**config.mk**
```make
export PLATFORM = ihp-sg13g2
export DESIGN_NAME = board_text_stream_flat
export DESIGN_NICKNAME = d
export VERILOG_FILES = /design/src/rtl/board_text_pkg.sv /design/src/rtl/board_text_stream_if.sv /design/src/rtl/board_text_stream_piece.sv /design/src/rtl/board_text_stream.sv /design/src/flat_wrapper.sv
export SDC_FILE = /design/constraint.sdc
export NUM_CORES = 1
export LEC_CHECK = 0
export ABC_AREA = 1
export BUFFER_PORTS_ARGS = -buffer_cell sg13g2_buf_4
export CAP_MARGIN = 20
export CORE_UTILIZATION = 34
export DETAILED_ROUTE_END_ITERATION = 16
export HOLD_SLACK_MARGIN = 0.02
export PLACE_DENSITY_LB_ADDON = 0.05
export SLEW_MARGIN = 30
export SYNTH_ARGS = -nofsm -noshare
export SYNTH_HDL_FRONTEND = slang
export SYNTH_SLANG_ARGS = --single-unit
```
**constraint.sdc**
```tcl
create_clock -name clk -period 1.92 [get_ports clk]
set_clock_uncertainty 0.2 [all_clocks]
set_input_delay 0.192 -clock clk [delete_from_list [all_inputs] [get_ports clk]]
set_output_delay 0.192 -clock clk [all_outputs]
set_load 0.02 [all_outputs]
```
**src/rtl/board_text_pkg.sv**
```systemverilog
// board_text_pkg: piece codes, ASCII constants and FSM encoding shared by board_text_stream.
package board_text_pkg;
  localparam logic [3:0] PC_EMPTY = 4'd0;
  localparam logic [3:0] PC_PAWN = 4'd1;
  localparam logic [3:0] PC_KNIGHT = 4'd2;
  localparam logic [3:0] PC_BISHOP = 4'd3;
  localparam logic [3:0] PC_ROOK = 4'd4;
  localparam logic [3:0] PC_QUEEN = 4'd5;
  localparam logic [3:0] PC_KING = 4'd6;
  localparam logic [7:0] ASCII_NUL = 8'h00;
  localparam logic [7:0] ASCII_LF = 8'h0A;
  localparam logic [7:0] ASCII_SP = 8'h20;
  localparam logic [7:0] ASCII_CASE = 8'h20;
  typedef enum logic [3:0] {
    ST_IDLE, ST_SQUARE, ST_SEP, ST_EOL, ST_STATUS, ST_STATUS_EOL, ST_BLANK, ST_DONE
`ifdef BOARD_TEXT_LABELS_EN
    , ST_RANK_LBL, ST_RANK_SP, ST_FILE_PAD0, ST_FILE_PAD1, ST_FILE_LBL, ST_FILE_SP, ST_FILE_EOL
`endif
  } state_t;
  function automatic logic [7:0] status_char(input logic white, input logic black);
    return white ? (black ? "X" : "W") : (black ? "B" : "-");
  endfunction
endpackage

```
**src/rtl/board_text_stream_if.sv**
```systemverilog
// board_text_stream_if: render request, snapshot inputs and the valid/ready character stream.
interface board_text_stream_if #(
  parameter int PIECE_WIDTH = 4,
  parameter int FILES = 8,
  parameter int RANKS = 8
);
  localparam int BOARD_WIDTH = PIECE_WIDTH * FILES * RANKS;
  logic [BOARD_WIDTH-1:0] board;
  logic white_in_check, black_in_check, flip, start, busy, done;
  logic [7:0] char_out;
  logic char_valid, char_ready;
  modport master (
    output board, white_in_check, black_in_check, flip, start, char_ready,
    input busy, done, char_out, char_valid
  );
  modport slave (
    input board, white_in_check, black_in_check, flip, start, char_ready,
    output busy, done, char_out, char_valid
  );
endinterface

```
**src/rtl/board_text_stream_piece.sv**
```systemverilog
// piece_to_ascii: square code to glyph; bit 3 selects black, bits 2:0 the piece kind.
module piece_to_ascii
  import board_text_pkg::*;
#(
  parameter int PIECE_WIDTH = 4
) (
  input  logic [PIECE_WIDTH-1:0] code,
  output logic [7:0]             glyph
);
  logic [2:0] kind;
  logic [7:0] base;
  assign kind = code[2:0];
  always_comb begin
    base = kind == PC_PAWN[2:0]   ? "P" :
           kind == PC_KNIGHT[2:0] ? "N" :
           kind == PC_BISHOP[2:0] ? "B" :
           kind == PC_ROOK[2:0]   ? "R" :
           kind == PC_QUEEN[2:0]  ? "Q" :
           kind == PC_KING[2:0]   ? "K" : "?";
    glyph = code == PIECE_WIDTH'(PC_EMPTY) ? "." :
            ((code >> 4) != '0 || base == "?") ? "?" :
            code[3] ? (base | ASCII_CASE) : base;
  end
endmodule

```
**src/rtl/board_text_stream.sv**
```systemverilog
// board_text_stream: renders a board snapshot as ASCII text over a valid/ready byte stream.
// Define BOARD_TEXT_LABELS_EN to add rank digits and a trailing file-letter line.
module board_text_stream
  import board_text_pkg::*;
#(
  parameter int PIECE_WIDTH = 4,
  parameter int FILES = 8,
  parameter int RANKS = 8
) (
  input logic clk,
  input logic reset,
  board_text_stream_if.slave bus
);
  localparam int BOARD_WIDTH = PIECE_WIDTH * FILES * RANKS;
  localparam int FW = FILES > 1 ? $clog2(FILES) : 1;
  localparam int RW = RANKS > 1 ? $clog2(RANKS) : 1;
  localparam int SW = BOARD_WIDTH > 1 ? $clog2(BOARD_WIDTH) : 1;
  localparam logic [FW-1:0] FILE_LAST = FW'(FILES - 1);
  localparam logic [RW-1:0] RANK_LAST = RW'(RANKS - 1);
`ifdef BOARD_TEXT_LABELS_EN
  localparam state_t LINE_START = ST_RANK_LBL;
  localparam state_t BOARD_END = ST_FILE_PAD0;
`else
  localparam state_t LINE_START = ST_SQUARE;
  localparam state_t BOARD_END = ST_STATUS;
`endif
  state_t state, state_n;
  logic [FW-1:0] file_cnt, file_n, file_idx;
  logic [RW-1:0] rank_cnt, rank_n, rank_idx;
  logic [BOARD_WIDTH-1:0] board_q;
  logic white_q, black_q, flip_q, xfer;
  logic [SW-1:0] bit_idx;
  logic [7:0] glyph;
  assign xfer = bus.char_valid && bus.char_ready;
  // counters always run 0..N-1; flip only changes which square they address
  assign file_idx = flip_q ? FILE_LAST - file_cnt : file_cnt;
  assign rank_idx = flip_q ? rank_cnt : RANK_LAST - rank_cnt;
  assign bit_idx = SW'((int'(rank_idx) * FILES + int'(file_idx)) * PIECE_WIDTH);
  piece_to_ascii #(.PIECE_WIDTH(PIECE_WIDTH)) u_glyph (
    .code (board_q[bit_idx +: PIECE_WIDTH]),
    .glyph(glyph)
  );
  always_ff @(posedge clk) begin
    if (reset) begin
      state <= ST_IDLE;
      file_cnt <= '0;
      rank_cnt <= '0;
    end else begin
      state <= state_n;
      file_cnt <= file_n;
      rank_cnt <= rank_n;
    end
    if (!reset && state == ST_IDLE && bus.start) begin
      board_q <= bus.board;
      white_q <= bus.white_in_check;
      black_q <= bus.black_in_check;
      flip_q <= bus.flip;
    end
  end
  always_comb begin
    state_n = state;
    file_n = file_cnt;
    rank_n = rank_cnt;
    bus.char_out = ASCII_NUL;
    bus.done = 1'b0;
    case (state)
      ST_IDLE: begin
        file_n = '0;
        rank_n = '0;
        state_n = bus.start ? LINE_START : ST_IDLE;
      end
`ifdef BOARD_TEXT_LABELS_EN
      ST_RANK_LBL: begin
        bus.char_out = "1" + 8'(rank_idx);
        state_n = xfer ? ST_RANK_SP : state;
      end
      ST_RANK_SP: begin
        bus.char_out = ASCII_SP;
        state_n = xfer ? ST_SQUARE : state;
      end
      ST_FILE_PAD0: begin
        bus.char_out = ASCII_SP;
        state_n = xfer ? ST_FILE_PAD1 : state;
      end
      ST_FILE_PAD1: begin
        bus.char_out = ASCII_SP;
        state_n = xfer ? ST_FILE_LBL : state;
      end
      ST_FILE_LBL: begin
        bus.char_out = "a" + 8'(file_idx);
        state_n = xfer ? ST_FILE_SP : state;
      end
      ST_FILE_SP: begin
        bus.char_out = ASCII_SP;
        if (xfer) begin
          state_n = file_cnt == FILE_LAST ? ST_FILE_EOL : ST_FILE_LBL;
          if (file_cnt != FILE_LAST) file_n = file_cnt + 1'b1;
        end
      end
      ST_FILE_EOL: begin
        bus.char_out = ASCII_LF;
        state_n = xfer ? ST_STATUS : state;
      end
`endif
      ST_SQUARE: begin
        bus.char_out = glyph;
        state_n = xfer ? ST_SEP : state;
      end
      ST_SEP: begin
        bus.char_out = ASCII_SP;
        if (xfer) begin
          state_n = file_cnt == FILE_LAST ? ST_EOL : ST_SQUARE;
          if (file_cnt != FILE_LAST) file_n = file_cnt + 1'b1;
        end
      end
      ST_EOL: begin
        bus.char_out = ASCII_LF;
        if (xfer) begin
          file_n = '0;
          state_n = rank_cnt == RANK_LAST ? BOARD_END : LINE_START;
          if (rank_cnt != RANK_LAST) rank_n = rank_cnt + 1'b1;
        end
      end
      ST_STATUS: begin
        bus.char_out = status_char(white_q, black_q);
        state_n = xfer ? ST_STATUS_EOL : state;
      end
      ST_STATUS_EOL: begin
        bus.char_out = ASCII_LF;
        state_n = xfer ? ST_BLANK : state;
      end
      ST_BLANK: begin
        bus.char_out = ASCII_LF;
        state_n = xfer ? ST_DONE : state;
      end
      ST_DONE: begin
        bus.done = 1'b1;
        state_n = ST_IDLE;
      end
      default: state_n = ST_IDLE;
    endcase
    bus.busy = state != ST_IDLE && state != ST_DONE;
    bus.char_valid = bus.busy;
  end
endmodule

```
**src/flat_wrapper.sv**
```systemverilog
// flat-port wrapper written by rule: the top's interface ports become plain ports
module board_text_stream_flat import board_text_pkg::*;
#(
  parameter int PIECE_WIDTH = 4,
  parameter int FILES = 8,
  parameter int RANKS = 8
)
  (clk, reset, bus_board, bus_white_in_check, bus_black_in_check, bus_flip, bus_start, bus_char_ready, bus_busy, bus_done, bus_char_out, bus_char_valid);
  board_text_stream_if #(.PIECE_WIDTH(PIECE_WIDTH), .FILES(FILES), .RANKS(RANKS)) bus_i ();
  input logic clk;
  input logic reset;
  input wire logic [$bits(bus_i.board)-1:0] bus_board;
  input wire logic [$bits(bus_i.white_in_check)-1:0] bus_white_in_check;
  input wire logic [$bits(bus_i.black_in_check)-1:0] bus_black_in_check;
  input wire logic [$bits(bus_i.flip)-1:0] bus_flip;
  input wire logic [$bits(bus_i.start)-1:0] bus_start;
  input wire logic [$bits(bus_i.char_ready)-1:0] bus_char_ready;
  output wire logic [$bits(bus_i.busy)-1:0] bus_busy;
  output wire logic [$bits(bus_i.done)-1:0] bus_done;
  output wire logic [$bits(bus_i.char_out)-1:0] bus_char_out;
  output wire logic [$bits(bus_i.char_valid)-1:0] bus_char_valid;
  assign bus_i.board = bus_board;
  assign bus_i.white_in_check = bus_white_in_check;
  assign bus_i.black_in_check = bus_black_in_check;
  assign bus_i.flip = bus_flip;
  assign bus_i.start = bus_start;
  assign bus_i.char_ready = bus_char_ready;
  assign bus_busy = bus_i.busy;
  assign bus_done = bus_i.done;
  assign bus_char_out = bus_i.char_out;
  assign bus_char_valid = bus_i.char_valid;
  board_text_stream #(.PIECE_WIDTH(PIECE_WIDTH), .FILES(FILES), .RANKS(RANKS)) u_core (.clk(clk), .reset(reset), .bus(bus_i));
endmodule
```
Word-level counts from Yosys, hierarchy flattened
Cells that the tools add are included.
{"block": "word_totals", "output_inout_bits": 11, "inputBits": 263, "regBits": 269}
{"block": "classes", "n_addsub": 5, "muxes": 33, "eq_ne": 27, "shift": 1, "reduce_logical": 14}
{"operator": "variable part select 256 x 9 -> 4 bit", "n": 1}
{"operator": "two-way mux 7 bit", "n": 8}
{"operator": "case mux 8 bit (4 select lines)", "n": 1}
{"operator": "two-way mux 4 bit", "n": 7}
{"operator": "case mux 4 bit (7 select lines)", "n": 1}
{"operator": "two-way mux 3 bit", "n": 8}
{"operator": "equality test 4 x 3 -> 1 bit, second input constant", "n": 4}
{"operator": "two-way mux 8 bit", "n": 2}
{"operator": "inequality test 2 x 1 -> 1 bit, second input constant", "n": 8}
{"operator": "equality test 3 bit, second input constant", "n": 5}
{"operator": "case mux 3 bit (3 select lines)", "n": 1}
{"operator": "equality test 4 x 2 -> 1 bit, second input constant", "n": 2}
{"operator": "zero test 4 bit", "n": 2}
{"operator": "equality test 7 x 6 -> 1 bit, second input constant", "n": 1}
{"operator": "adder 3 x 1 -> 3 bit, second input constant", "n": 2}
{"operator": "adder 6 x 3 -> 6 bit", "n": 1}
{"operator": "equality test 3 x 2 -> 1 bit, second input constant", "n": 2}
{"operator": "two-way mux 6 bit", "n": 1}
{"operator": "inequality test 3 bit, second input constant", "n": 2}
{"operator": "case mux 3 bit (2 select lines)", "n": 1}
{"operator": "AND reduction 6 bit", "n": 1}
{"operator": "subtractor 3 bit, first input constant", "n": 2}
{"operator": "equality test 4 x 1 -> 1 bit, second input constant", "n": 1}
{"operator": "logical AND 1 bit", "n": 4}
{"operator": "11 further kinds", "n": 12}

Longest topological paths before layout
Gate-level depths: netlist of run 1.
{"block": "depth", "depth_word": 15, "ltp_mapped": 22, "depth_no_buf": 18}

Cells and area by module
A second synthesis of run 1 with hierarchy kept.
{"block": "unflattened", "hier_cells": 1306, "hier_area_um2": 25358.1}
{"mod": "board_text_stream", "n_inst": 1, "area_each_um2": 25185.7, "seq_area_each_um2": 13129.0, "cells_each": 1284}
{"mod": "piece_to_ascii", "n_inst": 1, "area_each_um2": 172.4, "seq_area_each_um2": 0.0, "cells_each": 22}

Least setup slack after synthesis of run 1
Ideal clock, no wire load.
{"block": "synth_timing", "path_kind": "register -> output", "startpoint": "register u_core.flip_q", "endpoint": "output port bus_char_out[2]", "arrival_time_ns": 1.465, "slack_ns": 0.063, "stages_incl_launch_ff": 20, "required_ns": 1.528, "cell_sequence": "dfrbpq_1 buf_8 inv_4 nand2_2 buf_8 nand2_2 buf_8 buf_16 buf_16 o21ai_1 nand2_1 nand3_1 nand3_1 nand3_1 nand2_2 nand2_2 nand2_2 a21oi_1 inv_1 o21ai_1"}
{"block": "synth_via", "elab_chain_cells": 14, "word_cells_on_any_way": 22, "classes_between": "1 x add/sub; 7 x eq/ne; 1 x shift; 12 x mux; 1 x reduce/logical"}
{"item": "from (decl)", "line": "board_text_stream.sv:31", "rtl": "logic white_q, black_q, flip_q, xfer;"}
{"item": "from (signal assigned)", "line": "board_text_stream.sv:57", "rtl": "flip_q <= bus.flip;"}
{"item": "two-way mux 3 bit, on equally long branches", "line": "board_text_stream.sv:36, board_text_stream.sv:37"}
{"item": "adder 6 x 3 -> 6 bit *", "line": "board_text_stream.sv:38", "rtl": "assign bit_idx = SW'((int'(rank_idx) * FILES + int'(file_idx)) * PIECE_WIDTH);"}
{"item": "variable part select 256 x 9 -> 4 bit *", "line": "board_text_stream.sv:40", "rtl": ".code (board_q[bit_idx +: PIECE_WIDTH]),"}
{"item": "equality test 3 bit", "line": "board_text_stream_piece.sv:19", "rtl": "kind == PC_KING[2:0] ? \"K\" : \"?\";"}
{"item": "two-way mux 7 bit", "line": "board_text_stream_piece.sv:19"}
{"item": "two-way mux 7 bit", "line": "board_text_stream_piece.sv:18", "rtl": "kind == PC_QUEEN[2:0] ? \"Q\" :"}
{"item": "two-way mux 7 bit", "line": "board_text_stream_piece.sv:17", "rtl": "kind == PC_ROOK[2:0] ? \"R\" :"}
{"item": "two-way mux 7 bit", "line": "board_text_stream_piece.sv:16", "rtl": "kind == PC_BISHOP[2:0] ? \"B\" :"}
{"item": "two-way mux 7 bit", "line": "board_text_stream_piece.sv:15", "rtl": "kind == PC_KNIGHT[2:0] ? \"N\" :"}
{"item": "two-way mux 7 bit", "line": "board_text_stream_piece.sv:14", "rtl": "base = kind == PC_PAWN[2:0] ? \"P\" :"}
{"item": "equality test 7 x 6 -> 1 bit / two-way mux 6 bit (equally long branches)", "line": "board_text_stream_piece.sv:21, board_text_stream_piece.sv:22"}
{"item": "two-way mux 7 bit", "line": "board_text_stream_piece.sv:21", "rtl": "((code >> 4) != '0 || base == \"?\") ? \"?\" :"}
{"item": "two-way mux 8 bit *", "line": "board_text_stream_piece.sv:20", "rtl": "glyph = code == PIECE_WIDTH'(PC_EMPTY) ? \".\" :"}
{"item": "case mux 8 bit (4 select lines) *", "line": "board_text_stream.sv:66", "rtl": "case (state)"}
{"item": "to (decl)", "line": "flat_wrapper.sv:20", "rtl": "output wire logic [$bits(bus_i.char_out)-1:0] bus_char_out;"}
Every way passes the cells marked *; elsewhere a longest branch is shown, timed or not.

Final worst setup path of run 1
{"block": "layout_timing", "startpoint": "register u_core.flip_q", "endpoint": "output port bus_char_out[0]"}
{"block": "layout_via", "elab_chain_cells": 14, "word_cells_on_any_way": 22, "classes_between": "1 x add/sub; 7 x eq/ne; 1 x shift; 12 x mux; 1 x reduce/logical"}
{"item": "two-way mux 3 bit, on equally long branches", "line": "board_text_stream.sv:36, board_text_stream.sv:37"}
{"item": "adder 6 x 3 -> 6 bit *", "line": "board_text_stream.sv:38"}
{"item": "variable part select 256 x 9 -> 4 bit *", "line": "board_text_stream.sv:40"}
{"item": "equality test 3 bit", "line": "board_text_stream_piece.sv:19"}
{"item": "two-way mux 7 bit", "line": "board_text_stream_piece.sv:19"}
{"item": "two-way mux 7 bit", "line": "board_text_stream_piece.sv:18"}
{"item": "two-way mux 7 bit", "line": "board_text_stream_piece.sv:17"}
{"item": "two-way mux 7 bit", "line": "board_text_stream_piece.sv:16"}
{"item": "two-way mux 7 bit", "line": "board_text_stream_piece.sv:15"}
{"item": "two-way mux 7 bit", "line": "board_text_stream_piece.sv:14"}
{"item": "equality test 7 x 6 -> 1 bit", "line": "board_text_stream_piece.sv:21"}
{"item": "two-way mux 7 bit", "line": "board_text_stream_piece.sv:21"}
{"item": "two-way mux 8 bit *", "line": "board_text_stream_piece.sv:20"}
{"item": "case mux 8 bit (4 select lines) *", "line": "board_text_stream.sv:66"}
Marked as above.

==> metrics, run 1 <==
Syn Inst Count 1316; Overall Power 22780 µW; worst path cell trace nand2_2 -> buf_4 -> buf_8 -> buf_1 -> buf_1 -> nand3b_1 -> nand3_1 -> nand3_1 -> nand3_1 -> nand3_1 -> nand2_2 -> nand2_2 -> nand2_2 -> buf_1 -> nand3_1 -> nand3_1 -> nand2_2 -> buf_8; Die H 306.6 µm; share of cells above drive strength 1 20.82%; R2R setup slack 0.23 ns; Avg WL per Cell 28.26 µm; xor/xnor share of the synthesized area 0.3472%; Pwr Density 584.8 nW/µm²; Synth Cell Area 25080 µm²; Critical R2R Launch u_core.state[1]$_SDFFE_PP0P_; maximum single-stage delay on the critical path 0.22 ns; CP max FO 8; complex-gate fraction of the synthesized area 2.662%; initial DRC count 450; CP most frequent cell nand3_1; # IOs 274; largest family of logic cells by synthesized area simple AND/OR/NAND/NOR gates; dominant cells by area after synthesis dfrbpq_1 (52%), mux2_1 (17%), nand3_1 (8.7%); CTS root buf buf_8; post-place setup slack -0.6444 ns; critical path arrival 2.17 ns; routability congestion estimate 0.5257; final core occ 53.52%; post-DP HPWL 51.39 mm; Setup WS post-layout -0.6433 ns; Cell Count, Final, Fillers Out 2301; Comb power frac 30.7%; core area 72780 µm²; Area Growth Syn to Fin 55.29%; CTS tree done; Int Power 17290 µW; DRC 0; clock power share 22.5%; Tapcell Cnt 0; worst r2r dst u_core.board_q[180]$_DFFE_PP_; # port buffers 272; Yosys top cell by area dfrbpq_1; status complete, but fails checks; post-route cell area 38950 µm²; GRT Util Overall 9.018%; Die W 306.6 µm; CTS clk-pin slew, worst paths 0.03 ns; Rel. slew slack 84.77%; Inst Count DP 1976; Critical Path End Type output port; initial antenna violation count 0; first-pass GRT wire length 96.31 mm; TritonCTS buffer count 43; Period minus WS final 2.563 ns; RSZ-0062 raised after global routing yes; TritonCTS sink count 268; # rows 71; Setup Viol. Count Final 7; worst vdd ir 10050 µV; Hold Crit Depth 2; Starting Density 34.46%; GRT Residual Overflow 0; drt pass-1 iters 4; Switching Fraction 24.11%; sequential share of the synthesized area 52.34%; routed wire length 65.03 mm; htree depth 3; Die ar. 94010 µm²; distinct cell type count after synthesis 29; required time worst endpoint 1.53 ns; Critical path origin u_core.flip_q$_DFFE_PP_; Yosys warning count 1; synthesis-stage register bit count 268; Most used DFF post-synth dfrbpq_1; ANT nets after route 0; slowest stage cell, crit path dfrbpq_2; max cap viols 0; Fin. Hold Viols 0; Simple-Gate Fraction of Synth Area 21.12%; Final nets 2559; net switching power 5492 µW; mux cell area share after synthesis 17.07%; via/cell ratio 5.078; Slew @ Worst Pin 0.3818 ns; vias in the first global route 13000; worst-case reg-to-reg path depth 9; pins over their fanout limit 0; Flop pwr share 46.8%; routed via count 11680; top cell type's share of synthesized area 52.34%; Worst Setup Start Kind flip-flop; final period utilization 133.5%; hold path endpoint u_core.board_q[195]$_DFFE_PP_; largest net degree at the start of global routing 9; Leak 2.481 µW; Final Max Tran Viols 0; max frequency 390.1 MHz; min-delay worst type flip-flop to flip-flop; Clock Latency Late Sink 0.32 ns; Avg Cell Area, Syn 19.06 µm²; Hold Crit Start u_core.board_q[195]$_DFFE_PP_; failing checks setup timing; placed cell area 32060 µm²; CTS Buffer Depth 3; n_diodes 0; Crit Path Category flip-flop to output port
[worst max path at each step]
| stage | end | cells after the start |
|---|---|---|
| after global placement | bus_char_out[5] | 16 |
| after CTS | bus_char_out[5] | 18 |
| after detailed placement | bus_char_out[5] | 16 |
| after floorplan | bus_char_out[2] | 19 |
| final | bus_char_out[0] | 18 |
| after global routing | bus_char_out[2] | 17 |
[placed cells by master (no fill, tap or decap)]
cell type,instances
buf_2,36
nor3_2,1
nand2_1,76
inv_2,1
buf_1,112
nand2b_1,123
inv_4,2
inv_1,42
nor2b_1,3
buf_16,43
a21oi_2,2
inv_8,3
dfrbpq_1,266
nor2_1,53
nand2b_2,3
buf_8,58
a21oi_1,43
a221oi_1,1
tielo,1
nand3b_1,55
nor4_1,1
xor2_1,6
nand3_1,240
nor3_1,5
dlygate4sd3_1,263
mux2_1,236
buf_4,304
tiehi,268
o21ai_1,27
nor2_2,1
nand2_2,23
dfrbpq_2,2
and2_1,1
[power by group through the flow]
stage	sequential [µW]	clock (µW)	combinational (µW)
2_1_floorplan	10400	0	4240
3_3_place_gp	10700	0	6200
3_5_place_dp	10800	0	6210
4_1_cts	10700	5200	6980
5_1_grt	10800	5420	7670
6_report	10700	5130	7000
[worst max-delay path: cells and delay by family (launching register included)]
family,cells,cell delay [ns]
buffers and inverters,6,0.65
DFF,1,0.22
and+or+nand+nor,12,0.97
[per-layer routing]
layer	global-route usage, %	wire, µm
Metal2	22.02	35030
Metal5	0	0
Metal3	14.63	29230
Metal4	0.1085	765
[through the flow]
step	TNS (ns)	hold slack, ns
floorplan	0	0.04472
global placement	-4.273	0.08208
detailed placement	-4.296	0.08444
CTS	-4.587	0.09240
global route	-5.744	0.1096
finish	-4.297	0.09152
[layout make-up]
type                            count  area (µm²)
Sequential cell                   268       13130
Inverter                           47       301.2
Clock buffer                       49        2027
Timing Repair Buffer              767       11140
Multi-Input combinational cell    900       10390
Fill cell                        3915       33830
Tie cell                          269        1952
Clock inverter                      1       10.89
[synth_stat cells, drive strengths merged, types with 6 or more instances]
| cell type | n |
|---|---|
| nand2 | 99 |
| xor2 | 6 |
| buf | 99 |
| a21oi | 45 |
| nand3b | 55 |
| inv | 47 |
| mux2 | 236 |
| nor3 | 6 |
| dfrbpq | 268 |
| nand2b | 126 |
| nor2 | 54 |
| nand3 | 240 |
| o21ai | 27 |
[what timing repair did]
item / CTS / global route
endpoints found under the hold margin: 267 / 0
endpoints found under the setup margin: 7 / 7
gates cloned: 0 / 0
setup buffers: 13 / 1
pin swaps: 41 / 16
gates resized for setup: 66 / 11
hold buffers: 263 / 0
[flip-flops by register name (all words and copies together), names as in the netlist]
| signal | flops |
|---|---|
| u_core.white_q | 1 |
| u_core.rank_cnt | 3 |
| u_core.flip_q | 1 |
| u_core.board_q | 256 |
| u_core.file_cnt | 3 |
| u_core.black_q | 1 |
| u_core.state | 3 |
[logic make-up after synthesis]
| group | Yosys count |
|---|---|
| AOI/OAI and AO/OA | 73 |
| xor gates and xnor gates | 6 |
| buffers and inverters | 146 |
| DFF | 268 |
| muxes | 236 |
| other | 2 |
| and+or+nand+nor | 585 |
No activity file was read; power rests on OpenSTA's default activity.
==> run 2: changes to the inputs <==
- CORE_MARGIN: not set -> 22
- PLACE_DENSITY_LB_ADDON: 0.05 -> 0.3
- RECOVER_POWER: not set -> 25
==> run 2 against run 1 <==
The flow still finishes with violations (setup timing). Sequential power hardly changed. Routed wire length rose by 5.1%. Via count increased by 4.2%. Global-route usage decreased by 0.088 points. Highest routed layer is now Metal5.
==> metrics, run 2 (same netlist as run 1, synthesis figures left out) <==
status complete, but fails checks; failing checks setup timing; setup TNS -4.245 ns; initial antenna violation count 0; fillers 3788; Metal4 Track Usage GR 0.1339%; Die ar. 99610 µm²; Top reg by flops u_core.board_q; clock power share 22.3%; max FFs per register 256; GRT Residual Overflow 0; Inst Count DP 1963; # port buffers 272; net switching power 5541 µW; routed via count 12170; Hold Slack 0.07283 ns; max frequency 393.2 MHz; CTS tree done; most frequent cells in the layout buf_4 (283), tiehi (268), dfrbpq_1 (266); Fin. Hold Viols 0; worst vdd ir 9876 µV; ANT nets after route 0; Crit Path Category flip-flop to output port; placed cell area 32180 µm²; Clock Latency Late Sink 0.31 ns; Final nets 2551; Worst Setup Start Kind flip-flop; first-pass GRT wire length 100.6 mm; DRC 0; htree depth 3; TritonCTS sink count 268; routed wire length 68.36 mm; Area Growth Syn to Fin 55.56%; Switching Fraction 24.14%; Comb power frac 31.3%; Die W 315.6 µm; TritonCTS buffer count 43; Leak 2.502 µW; share of cells above drive strength 1 21.11%; GR peak layer Metal2; Setup Viol. Count Final 31; Die H 315.6 µm; Setup WS post-layout -0.6235 ns; final period utilization 132.5%; critical path arrival 2.15 ns; drt pass-1 iters 4; initial DRC count 530; storage element area 13130 µm²; commonest non-fill, non-tap cell in the layout buf_4; # IOs 274; Critical Path End Type output port; max cap viols 0; required time worst endpoint 1.53 ns; Cell Count, Final, Fillers Out 2293; Int Power 17410 µW; Metal2 Usage GRT 21.77%; GRT Util Overall 8.930%; routability congestion estimate 0.5422; core area 72780 µm²; RSZ-0062 raised after global routing yes; via/cell ratio 5.309; CTS clk-pin slew, worst paths 0.03 ns; CTS Buffer Depth 3; Period minus WS final 2.543 ns; CP max FO 5; Pwr Density 588.4 nW/µm²; CTS root buf buf_8; Starting Density 34.46%; largest net degree at the start of global routing 9; n_diodes 0; Slew @ Worst Pin 0.2746 ns; # rows 71; multi-input logic area 10410 µm²; Avg WL per Cell 29.81 µm; post-DP HPWL 52.34 mm; Flop pwr share 46.4%; post-route cell area 39020 µm²; Rel. slew slack 89.05%; pins over their fanout limit 0; min-delay worst type input port to flip-flop; vias in the first global route 13210; Tapcell Cnt 0; routing usage on Metal3 14.56%; Final Max Tran Viols 0
## run 2: changes by cell type in the layout (fill, tap and decap cells not counted), sizes merged
cell and change:
dlygate4sd3 -2, buf -6
## run 2: stage by stage
| step | worst slack, ns | total power [µW] | utilization [%] |
|---|---|---|---|
| after CTS | -0.6405 | 22920 | 53.39 |
| final | -0.6235 | 22960 | 53.61 |
| after global placement | -0.3807 | 17000 | 44.21 |
| after global routing | -0.8155 | 24010 | 53.61 |
| after floorplan | 0.06257 | 14620 | - |
| after detailed placement | -0.3959 | 17100 | 44.21 |
## run 2: worst max-delay path, stage by stage, from the launching register on
cell and delay (ns):
dfrbpq_2 0.23, nand2_2 0.11, nand2_2 0.10, buf_8 0.11
buf_16 0.07, buf_1 0.08, buf_2 0.08, nand2b_1 0.06
nand3_1 0.04, nand3_1 0.09, nand3_1 0.05, nand3_1 0.08
buf_4 0.10, nand3_1 0.05, nand2_2 0.08, buf_2 0.09
a21oi_2 0.07, inv_2 0.04, o21ai_1 0.15, buf_4 0.16
## run 2: final cells by class
class / instances / area share [%]
Timing Repair Buffer: 759 / 28.68
Multi-Input combinational cell: 900 / 26.69
Tie cell: 269 / 5.003
Sequential cell: 268 / 33.66
Clock buffer: 49 / 5.194
Clock inverter: 1 / 0.02790
Inverter: 47 / 0.7440
## run 2: worst paths after layout
path | startpoint | end | slack [ns] | cells after the start
min reg2reg | u_core.board_q[235]$_DFFE_PP_ | u_core.board_q[235]$_DFFE_PP_ | 0.09 | 2
min | bus_start | u_core.state[0]$_SDFFE_PP0P_ | 0.07 | 5
max reg2reg | u_core.state[1]$_SDFFE_PP0P_ | u_core.board_q[120]$_DFFE_PP_ | -0.02 | 8
max | u_core.flip_q$_DFFE_PP_ | bus_char_out[2] | -0.62 | 19
## run 2: timing repair
item	CTS	global route
gates resized for setup	47	24
setup buffers	10	10
endpoints found under the hold margin	268	0
setup endpoints to repair	7	7
pin swaps	30	35
hold buffers	261	0
## run 2: layer usage
metal | up-vias | part of all wire (%) | wire length [µm]
Metal1 | 6415 | - | -
Metal2 | 5534 | 53 | 36060
Metal3 | 218 | 45 | 30840
Metal4 | 7 | 2.1 | 1434
Metal5 | - | 0.029 | 20
## run 2: power by group through the flow
stage / Clock [µW] / Combinational, µW / Sequential (µW)
2_1_floorplan: 0 / 4240 / 10400
3_3_place_gp: 0 / 6290 / 10700
3_5_place_dp: 0 / 6360 / 10700
4_1_cts: 5180 / 7060 / 10700
5_1_grt: 5360 / 7840 / 10800
6_report: 5110 / 7180 / 10700
